==> src/rtl/wb_arbiter_2m.sv <==
// Two-master / one-slave Wishbone arbiter placed in front of the 16-bit BRAM.
// Master 0 is the DCPU16 instruction-fetch port and master 1 is the data/DMA port.
// A request is granted one cycle after it is seen.
// A grant stays with its master for as long as that master holds cyc.
// When both masters request together, the priority bit chooses the winner round-robin.
// A watchdog changes a slave access that never terminates into a master-side err.
module wb_arbiter_2m #(
    parameter int AW      = 17,
    parameter int DW      = 17,
    parameter int TIMEOUT = 64
) (
    input  logic          clk,
    input  logic          rst,

    input  logic [AW-1:0] m0_adr,
    input  logic [DW-1:0] m0_din,
    output logic [DW-1:0] m0_dout,
    input  logic          m0_cyc,
    input  logic          m0_stb,
    input  logic [1:0]    m0_sel,
    input  logic          m0_we,
    output logic          m0_ack,
    output logic          m0_err,
    output logic          m0_rty,

    input  logic [AW-1:0] m1_adr,
    input  logic [DW-1:0] m1_din,
    output logic [DW-1:0] m1_dout,
    input  logic          m1_cyc,
    input  logic          m1_stb,
    input  logic [1:0]    m1_sel,
    input  logic          m1_we,
    output logic          m1_ack,
    output logic          m1_err,
    output logic          m1_rty,

    output logic [AW-1:0] s_adr,
    output logic [DW-1:0] s_din,
    input  logic [DW-1:0] s_dout,
    output logic          s_cyc,
    output logic          s_stb,
    output logic [1:0]    s_sel,
    output logic          s_we,
    input  logic          s_ack,
    input  logic          s_err,
    input  logic          s_rty
);

    typedef enum logic [1:0] {
        IDLE = 2'd0,
        GNT0 = 2'd1,
        GNT1 = 2'd2
    } state_t;

    localparam logic [7:0] TIMEOUT_8 = 8'(TIMEOUT);

    state_t     state;
    logic       pri;
    logic [7:0] wdc;
    logic       wd_fire;
    logic       term;

    assign term = s_ack | s_err | s_rty;

    // The watchdog fires when the counter reaches the limit.
    // A limit of zero switches the watchdog off completely.
    always_comb begin
        wd_fire = 1'b0;
        if (TIMEOUT != 0 && wdc == TIMEOUT_8)
            wd_fire = 1'b1;
    end

    // Grant FSM: round-robin choice from IDLE, then lock on the winner until it drops cyc.
    // Releasing a grant hands priority to the other master.
    always_ff @(posedge clk) begin
        if (rst) begin
            state <= IDLE;
            pri   <= 1'b0;
        end else begin
            case (state)
                IDLE: begin
                    if (m0_cyc && m1_cyc)
                        state <= pri ? GNT1 : GNT0;
                    else if (m0_cyc)
                        state <= GNT0;
                    else if (m1_cyc)
                        state <= GNT1;
                end
                GNT0: begin
                    if (!m0_cyc) begin
                        state <= IDLE;
                        pri   <= 1'b1;
                    end
                end
                GNT1: begin
                    if (!m1_cyc) begin
                        state <= IDLE;
                        pri   <= 1'b0;
                    end
                end
                default: state <= IDLE;
            endcase
        end
    end

    // Watchdog counter: counts cycles in which an access is strobed but not yet terminated.
    // It restarts on any termination, on a gap in stb, or when the grant is lost.
    // A gap in stb includes the cycle in which the watchdog suppresses stb itself.
    always_ff @(posedge clk) begin
        if (rst)
            wdc <= 8'd0;
        else if (TIMEOUT == 0)
            wdc <= 8'd0;
        else if (s_cyc && s_stb && !term)
            wdc <= wdc + 8'd1;
        else
            wdc <= 8'd0;
    end

    // Datapath mux, selected by the grant state.
    // Terminations and read data pass straight through, so they add no latency.
    // The master that holds no grant sees all zeros.
    always_comb begin
        s_adr   = '0;
        s_din   = '0;
        s_sel   = 2'b00;
        s_we    = 1'b0;
        s_cyc   = 1'b0;
        s_stb   = 1'b0;
        m0_dout = '0;
        m0_ack  = 1'b0;
        m0_err  = 1'b0;
        m0_rty  = 1'b0;
        m1_dout = '0;
        m1_ack  = 1'b0;
        m1_err  = 1'b0;
        m1_rty  = 1'b0;
        case (state)
            GNT0: begin
                s_adr   = m0_adr;
                s_din   = m0_din;
                s_sel   = m0_sel;
                s_we    = m0_we;
                s_cyc   = m0_cyc;
                s_stb   = m0_stb & ~wd_fire;
                m0_dout = s_dout;
                m0_ack  = s_ack;
                m0_err  = s_err | wd_fire;
                m0_rty  = s_rty;
            end
            GNT1: begin
                s_adr   = m1_adr;
                s_din   = m1_din;
                s_sel   = m1_sel;
                s_we    = m1_we;
                s_cyc   = m1_cyc;
                s_stb   = m1_stb & ~wd_fire;
                m1_dout = s_dout;
                m1_ack  = s_ack;
                m1_err  = s_err | wd_fire;
                m1_rty  = s_rty;
            end
            default: ;
        endcase
    end

endmodule

==> config.mk <==
export PLATFORM = asap7
export DESIGN_NAME = wb_arbiter_2m
export DESIGN_NICKNAME = d
export VERILOG_FILES = /design/src/rtl/wb_arbiter_2m.sv
export SDC_FILE = /design/constraint.sdc
export NUM_CORES = 1
export LEC_CHECK = 0
export ABC_CLOCK_PERIOD_IN_PS = 290
export BUFFER_PORTS_ARGS = -buffer_cell BUFx2_ASAP7_75t_R
export CAP_MARGIN = 5
export CORE_MARGIN = 1
export CORE_UTILIZATION = 37
export CORNER = BC
export DETAILED_ROUTE_END_ITERATION = 12
export PLACE_DENSITY_LB_ADDON = 0.08
export SLEW_MARGIN = 20
export SYNTH_ARGS = -nofsm -noshare
export SYNTH_HDL_FRONTEND = slang
export SYNTH_SLANG_ARGS = --single-unit
==> constraint.sdc <==
# times in ps, capacitances in fF
create_clock -name clk -period 290 [get_ports clk]
set_input_delay 43.5 -clock clk [delete_from_list [all_inputs] [get_ports clk]]
set_output_delay 43.5 -clock clk [all_outputs]
set_load 1 [all_outputs]
==> flow_metrics.py, run 1 <==
metrics = {
    "status": {
        "outcome": "finished, final reports clean",
    },
    "detailed_routing": {
        "m4_length_um": 125,
        "drtIter0Drc": 35,
        "detail_route.wl_per_cell_um": 2.04,
        "wirelength_m2_um": 240,
        "drt-vias-per-instance": 6.41,
        "first_pass_iters": 3,
        "drc": 0,
        "wl_m3_um": 302,
        "final_antenna_net_count": 0,
        "routed_wl_um": 756,
        "vias": 2373,
    },
    "finish": {
        "diodes": 0,
        "final_nets": 421,
        "drive_above_1_share_pct": 65.0,
        "instances_no_fill": 370,
        "area_delta_synth_final_pct": 80.1,
        "n_fill_cell": 261,
    },
    "floorplan": {
        "ios": 179,
        "initial_core_util_pct": 37.7,
        "core_region_area_um2": 45.9,
        "die_w_um": 8.84,
        "die-area_um2": 78.2,
        "row_count": 25,
        "die-height_um": 8.84,
    },
    "power_and_ir_drop": {
        "p_leak_nw": 18.8,
        "power.density_nw_per_um2": 7050,
        "power_w": 0.000220,
        "ir_drop_v": 0.00242,
    },
    "logic_synthesis": {
        "ys_seq_area_share_pct": 18.5,
        "syn_area_um2": 17.3,
        "syn_inst": 152,
        "synth_fp_nets": 252,
        "synth_cell_types": 23,
        "syn_area_per_cell_um2": 0.114,
        "yosysWarnings": 1,
        "synth_seq_cells": 11,
    },
    "clock_network": {
        "postCtsSetupRepairBufs": 0,
        "root_buffer": "BUFx2",
        "cts_buffer_depth": 2,
        "clk_pin_slew_worst_paths_ps": 16,
        "insertion_delay_ps": 30,
        "cts-resized-gates": 0,
        "numCtsBuffers": 3,
        "cts_sinks": 11,
        "cts_tree": "built",
        "htree_levels": 1,
        "hold_buffers": 0,
    },
    "setup_path": {
        "critPathArrivalTime_ps": 203,
        "critical_path_class": "reg2out",
        "crit_family": "simple AND/OR/NAND/NOR gates",
        "cp.required_ps": 247,
        "path_buf_inv": 2,
        "critPathMaxStageDelay_ps": 47,
        "slowest_stage": "AND2x2",
        "worstPathMaxFanout": 38,
        "end_kind": "output port",
        "setup.worst_path.start_class": "flop",
        "crit_chain": "INVx2, AND2x2, AO22x1, BUFx2",
    },
    "sta": {
        "setup_viol": 0,
        "fin_crit_sh_pct": 84.9,
        "rsz0062_at_grt": "no",
        "finalMaxSlewViolations": 0,
        "clock_skew_ps": 2.00,
        "hold_viol_final": 0,
        "holdWs_ps": 22.7,
        "tns_ps": 0,
        "tightest_slew_ps": 77.8,
        "timing.fmax_mhz": 4060,
        "relSlewSlack_pct": 75.7,
        "min_period_ps": 246,
    },
    "placed_design": {
        "dp.cells": 366,
        "dp_hpwl_um": 644,
        "gp_congestion": 0.597,
        "port_buffers": 178,
    },
    "global_route": {
        "grt_pass1_wl_um": 1090,
        "grt_max_degree": 39,
        "grt_overflow": 0,
        "first_global_vias": 2113,
        "grt.total_usage_pct": 10.9,
    },
    "min_path": {
        "hp-class": "in2reg",
    },
    "run": {
        "max_cap_viol_count": 0,
    },
}
[placed cells by master (no fill, tap or decap), drive strengths merged, types with 2 or more instances in the layout]
cell type	n
NAND2	3
OAI21	2
OR2	2
NOR2	2
XOR2	3
INV	8
AND4	5
OR4	3
OR3	4
BUF	184
AND3	43
OA21	3
DFFHQN	11
AND2	5
AO22	37
[Yosys cell counts]
| cell type | instances | share of area, % |
|---|---|---|
| AND3x1 | 39 | 20 |
| AOI211x1 | 1 | 1.0 |
| NAND2x1 | 3 | 1.5 |
| AO21x1 | 1 | 0.50 |
| AO22x1 | 37 | 28 |
| DFFHQNx1 | 11 | 19 |
| AND3x2 | 4 | 2.4 |
| OR4x1 | 3 | 1.8 |
| NOR2x1 | 2 | 1.0 |
| INVx1 | 6 | 1.5 |
| OA21x2 | 3 | 1.8 |
| OR2x2 | 2 | 1.0 |
| BUFx2 | 16 | 6.7 |
| INVx2 | 2 | 0.67 |
| OA211x2 | 1 | 0.67 |
| AND4x2 | 4 | 2.7 |
| XOR2x2 | 3 | 2.8 |
| OR3x1 | 4 | 2.0 |
| AND4x1 | 1 | 0.59 |
| AOI21x1 | 1 | 0.67 |
| OAI21x1 | 2 | 1.3 |
| AND2x2 | 5 | 2.5 |
| AND5x1 | 1 | 0.67 |
[logic make-up after synthesis]
| group | Yosys count | synth area share (%) |
|---|---|---|
| simple gates | 68 | 35.8 |
| compound gates | 46 | 34.0 |
| buf+inv | 24 | 8.92 |
| flops | 11 | 18.5 |
| xor+xnor | 3 | 2.78 |
[flip-flops by register name, indices dropped and copies added, names as in the netlist]
register,cells
pri,1
state,2
wdc,8
[metrics by stage]
stage               cell area, um2  util [%]  worst slack (ps)
CTS                           31.2      68.0              47.2
floorplan                     17.3         -               108
global placement              30.8      67.0              83.3
finish                        31.2      68.0              43.8
detailed placement            30.8      67.0              81.7
global route                  31.2      68.0              39.7
[final timing paths]
check	from	to	slack [ps]	cells after the start
hold / removal	rst	state[1]	23	2
setup reg to reg	wdc[0]	wdc[7]	110	4
setup / recovery	state[1]	s_din[3]	44	4
hold reg to reg	pri	state[1]	45	1
[per-layer routing]
metal | track usage, % | share of wire, % | vias up
M1 | - | - | 918
M2 | 21.4 | 32 | 1112
M3 | 20.0 | 40 | 238
M4 | 6.18 | 17 | 105
M5 | 6.14 | 12 | 0
M6 | 0 | 0 | 0
M7 | 0 | 0 | -
[worst reg2reg max path: cells and delay by family, from the launching register on]
family / cells / stage delay (ps)
flip-flops: 1 / 52
AND/OR/NAND/NOR: 3 / 96
XOR/XNOR: 1 / 26
[cell type report]
class | count | area, um2 | area share [%]
Clock buffer | 4 | 0.452 | 1.45
Inverter | 8 | 0.379 | 1.21
Multi-Input combinational cell | 117 | 12.6 | 40.3
Timing Repair Buffer | 180 | 13.2 | 42.1
Tap cell | 50 | 1.46 | 4.67
Sequential cell | 11 | 3.21 | 10.3
[where the power goes]
group / leakage (nW) / switching, W / internal, W
clock network: 0.359 / 0.0000208 / 0.0000370
logic: 16.7 / 0.0000424 / 0.0000604
registers: 1.81 / 0.00000107 / 0.0000585
Note: power is estimated with default switching activity, not from simulation.
==> run 2, diff against run 1 <==
ABC_CLOCK_PERIOD_IN_PS = 210   (was 290)
CORE_UTILIZATION = 31   (was 37)
clock period = 210 ps   (was 290 ps; I/O delays follow)
==> flow_metrics.py, run 2 (same netlist as run 1, synthesis figures left out) <==
metrics = {
    "status": {
        "outcome": "finished, final reports clean",
    },
    "sta": {
        "hold_viol_final": 0,
        "rsz0062_at_grt": "no",
        "clock_skew_ps": 1.97,
        "min_period_ps": 203,
        "setup_viol": 0,
        "tightest_slew_ps": 48.8,
        "finalMaxSlewViolations": 0,
        "timing.fmax_mhz": 4940,
        "tns_ps": 0,
        "relSlewSlack_pct": 84.8,
        "holdWs_ps": 12.0,
        "fin_crit_sh_pct": 96.4,
    },
    "floorplan": {
        "row_count": 27,
        "die_w_um": 9.48,
        "core_region_area_um2": 54.3,
        "initial_core_util_pct": 31.9,
        "ios": 179,
        "die-height_um": 9.48,
        "die-area_um2": 89.8,
    },
    "detailed_routing": {
        "final_antenna_net_count": 0,
        "detail_route.wl_per_cell_um": 1.97,
        "routed_wl_um": 749,
        "drtIter0Drc": 79,
        "drc": 0,
        "drt-vias-per-instance": 6.17,
        "first_pass_iters": 3,
        "vias": 2350,
    },
    "clock_network": {
        "htree_levels": 1,
        "root_buffer": "BUFx2",
        "cts_buffer_depth": 2,
        "insertion_delay_ps": 30,
        "numCtsBuffers": 3,
        "cts_tree": "built",
        "cts_sinks": 11,
        "hold_buffers": 0,
        "clk_pin_slew_worst_paths_ps": 15,
    },
    "placed_design": {
        "dp_hpwl_um": 638,
        "gp_congestion": 0.583,
        "port_buffers": 178,
    },
    "setup_path": {
        "critPathMaxStageDelay_ps": 51,
        "r2r_start": "wdc[2]",
        "critPathArrivalTime_ps": 171,
        "r2r_cells": 5,
        "crit_chain": "BUFx3, OR3x1, AOI21x1, BUFx2",
        "setup.worst_path.start_class": "flop",
        "worstReg2RegEnd": "wdc[7]",
        "reg2reg_setup_slack_ps": 28,
        "path_buf_inv": 2,
        "worstPathMaxFanout": 9,
        "end_kind": "output port",
        "critical_path_class": "reg2out",
        "crit_family": "flip-flops",
        "slowest_stage": "DFFHQNx2",
        "crit_cells": 4,
        "cp.required_ps": 179,
    },
    "power_and_ir_drop": {
        "power.density_nw_per_um2": 8730,
        "p_leak_nw": 19.9,
        "ir_drop_v": 0.00186,
    },
    "finish": {
        "final_cell_mix": "182 x BUFx2, 39 x AND3x1, 37 x AO22x1",
        "drive_above_1_share_pct": 66.7,
        "final_nets": 428,
        "regMostFlops": "wdc",
        "diodes": 0,
        "area_delta_synth_final_pct": 85.6,
        "largest_reg_flops": 8,
        "largestRegisters": "wdc x8, state x2, pri x1",
        "final_common_cell": "BUFx2",
    },
    "global_route": {
        "grt.total_usage_pct": 9.33,
        "grt_max_degree": 39,
        "grt_overflow": 0,
        "first_global_vias": 2176,
        "grt_pass1_wl_um": 1080,
    },
    "min_path": {
        "hp-class": "in2reg",
        "hold_start": "rst",
        "whs_endpoint": "pri",
        "hold-path-cell-count": 2,
    },
    "run": {
        "max_cap_viol_count": 0,
    },
}
[run 2: worst reg2reg max path, stage delays in order (launching register included)]
cell      delay (ps)
DFFHQNx1          40
BUFx3             18
OR4x1             38
OR4x1             34
XOR2x2            26
AND3x2            20
[run 2: per-stage QoR]
stage	area, um2	total power, W	std cells	setup slack (ps)	utilization, %
global route	32.2	0.000290	381	1.95	59.2
finish	32.2	0.000281	381	7.50	59.2
global placement	31.2	0.000229	374	27.2	57.5
detailed placement	31.2	0.000229	374	27.0	57.5
CTS	31.9	0.000280	380	2.57	58.7
floorplan	17.3	0.000149	152	31.8	-
[run 2: routing by layer]
layer	global-route usage (%)	vias up	wire, um
M7	0	-	0
M6	0	0	0
M5	6.04	2	97
M4	4.30	109	112
M3	17.1	231	299
M2	18.6	1076	239
M1	-	932	-
[run 2: cell type report]
| class | instances | area [um2] |
|---|---|---|
| sequential | 11 | 3.24 |
| fill | 341 | 22.1 |
| multi-input combinational | 117 | 12.9 |
| timing repair buffer | 187 | 13.8 |
| tap | 54 | 1.57 |
| clock buffer | 4 | 0.292 |
| inverter | 8 | 0.379 |
[run 2: how the worst max path moves through the flow]
stage | startpoint | to
after detailed placement | wdc[1] | m1_err
final | state[1] | s_stb
after CTS | state[1] | s_stb
after global placement | wdc[1] | m0_err
after global routing | state[1] | s_stb
after floorplan | wdc[0] | wdc[7]
[run 2: where the power goes]
part | switching [W] | leakage [nW] | internal (W)
Clock | 0.0000276 | 0.174 | 0.0000253
Combinational | 0.0000580 | 17.9 | 0.0000864
Sequential | 0.00000242 | 1.89 | 0.0000812
[run 2: timing repair]
action / 4_1_cts / 5_1_grt
pin swaps: 1 / 3
gates resized for setup: 4 / 3
cloned: 0 / 0
setup buffers: 2 / 1
setup endpoints to repair: 40 / 4
==> run 3, diff against run 2 <==
CTS_BUF_LIST = BUFx8_ASAP7_75t_R   (was unset)
==> flow_metrics.py, run 3 (same netlist as run 1, synthesis figures left out) <==
metrics = {
    "status": {
        "outcome": "finished, final reports clean",
    },
    "finish": {
        "largestRegisters": "wdc x8, state x2, pri x1",
        "diodes": 0,
        "final_cell_mix": "178 x BUFx2, 39 x AND3x1, 37 x AO22x1",
        "final_nets": 429,
        "area_delta_synth_final_pct": 87.7,
        "final_common_cell": "BUFx2",
        "drive_above_1_share_pct": 66.5,
        "regMostFlops": "wdc",
        "postLayoutCellArea_um2": 32.5,
        "largest_reg_flops": 8,
    },
    "detailed_routing": {
        "detail_route.wl_per_cell_um": 1.96,
        "first_pass_iters": 3,
        "drtIter0Drc": 56,
        "final_antenna_net_count": 0,
        "drt-vias-per-instance": 6.17,
        "vias": 2357,
        "routed_wl_um": 748,
        "drc": 0,
    },
    "clock_network": {
        "cts_buffer_depth": 2,
        "clk_pin_slew_worst_paths_ps": 9,
        "insertion_delay_ps": 32,
        "cts_tree": "built",
        "cts_sinks": 11,
        "hold_buffers": 0,
        "htree_levels": 1,
        "root_buffer": "BUFx8",
        "numCtsBuffers": 3,
    },
    "global_route": {
        "grt_overflow": 0,
        "grt_max_degree": 39,
        "grt.total_usage_pct": 9.45,
        "first_global_vias": 2178,
        "grt_pass1_wl_um": 1090,
    },
    "sta": {
        "clock_skew_ps": 1.09,
        "fin_ws_ps": 6.20,
        "fin_crit_sh_pct": 97.0,
        "relSlewSlack_pct": 87.5,
        "timing.fmax_mhz": 4910,
        "tightest_slew_ps": 39.9,
        "min_period_ps": 204,
        "setup_viol": 0,
        "hold_viol_final": 0,
        "rsz0062_at_grt": "no",
        "tns_ps": 0,
        "finalMaxSlewViolations": 0,
    },
    "placed_design": {
        "dp_hpwl_um": 638,
        "gp_congestion": 0.583,
        "dpl_cell_area_um2": 31.2,
        "place_ws_ps": 27.0,
        "port_buffers": 178,
    },
    "setup_path": {
        "r2r_cells": 5,
        "reg2reg_setup_slack_ps": 29,
        "r2r_start": "wdc[2]",
        "critPathArrivalTime_ps": 172,
        "worstPathMaxFanout": 22,
        "cp.required_ps": 179,
        "worstReg2RegEnd": "wdc[7]",
        "end_kind": "output port",
        "critical_path_class": "reg2out",
        "setup.worst_path.start_class": "flop",
    },
    "power_and_ir_drop": {
        "power.density_nw_per_um2": 9990,
        "ir_drop_v": 0.00240,
        "p_leak_nw": 20.3,
    },
    "floorplan": {
        "die-area_um2": 89.8,
        "initial_core_util_pct": 31.9,
        "row_count": 27,
        "die_w_um": 9.48,
        "die-height_um": 9.48,
        "core_region_area_um2": 54.3,
        "ios": 179,
    },
    "min_path": {
        "hp-class": "in2reg",
        "hold-path-cell-count": 2,
        "whs_endpoint": "pri",
        "hold_start": "rst",
    },
    "run": {
        "max_cap_viol_count": 0,
    },
}
-- run 3: layer usage --
layer | GRT usage [%] | routed length (um)
M2 | 18.6 | 233
M3 | 17.3 | 302
M4 | 4.30 | 113
M5 | 6.48 | 98
M6 | 0 | 0
M7 | 0 | 0
-- run 3: how the worst max path moves through the flow --
stage,from,endpoint,slack [ps],cells after the start
after floorplan,wdc[0],wdc[7],32,4
after global placement,wdc[1],m0_err,27,5
after detailed placement,wdc[1],m1_err,27,5
after CTS,state[1],s_stb,2,4
after global routing,state[0],s_cyc,2,5
final,state[0],s_cyc,6,5
-- run 3: power by group --
group          leakage, nW  switching [W]  internal (W)
logic                 17.9      0.0000577     0.0000870
clock network        0.473      0.0000299     0.0000656
registers             1.89     0.00000268     0.0000820
total                 20.3      0.0000903      0.000235
-- run 3: critical path, stage by stage, from the launching register on --
cell and delay (ps):
DFFHQNx2 49, BUFx6f 23, NAND2x1 20, NOR2x1 12, OR2x2 18, BUFx2 14
-- run 3: what timing repair did --
action / in CTS / in global routing
setup buffers: 2 / 2
cloned: 0 / 0
setup endpoints to repair: 40 / 4
pin swaps: 1 / 4
resized for setup: 4 / 3
-- run 3: stage by stage --
stage,utilization [%],hold slack [ps],instances,power [W]
floorplan,-,26.8,152,0.000149
global placement,57.5,44.1,374,0.000229
detailed placement,57.5,44.0,374,0.000229
CTS,59.2,11.0,380,0.000325
global route,59.9,10.5,382,0.000336
finish,59.9,10.8,382,0.000325
-- run 3: layout make-up --
cell class / instances / area [um2]
Clock buffer: 3 / 0.525
Clock inverter: 1 / 0.0437
Fill cell: 338 / 21.8
Inverter: 8 / 0.379
Multi-Input combinational cell: 117 / 12.9
Sequential cell: 11 / 3.24
Tap cell: 54 / 1.57
Timing Repair Buffer: 188 / 13.9
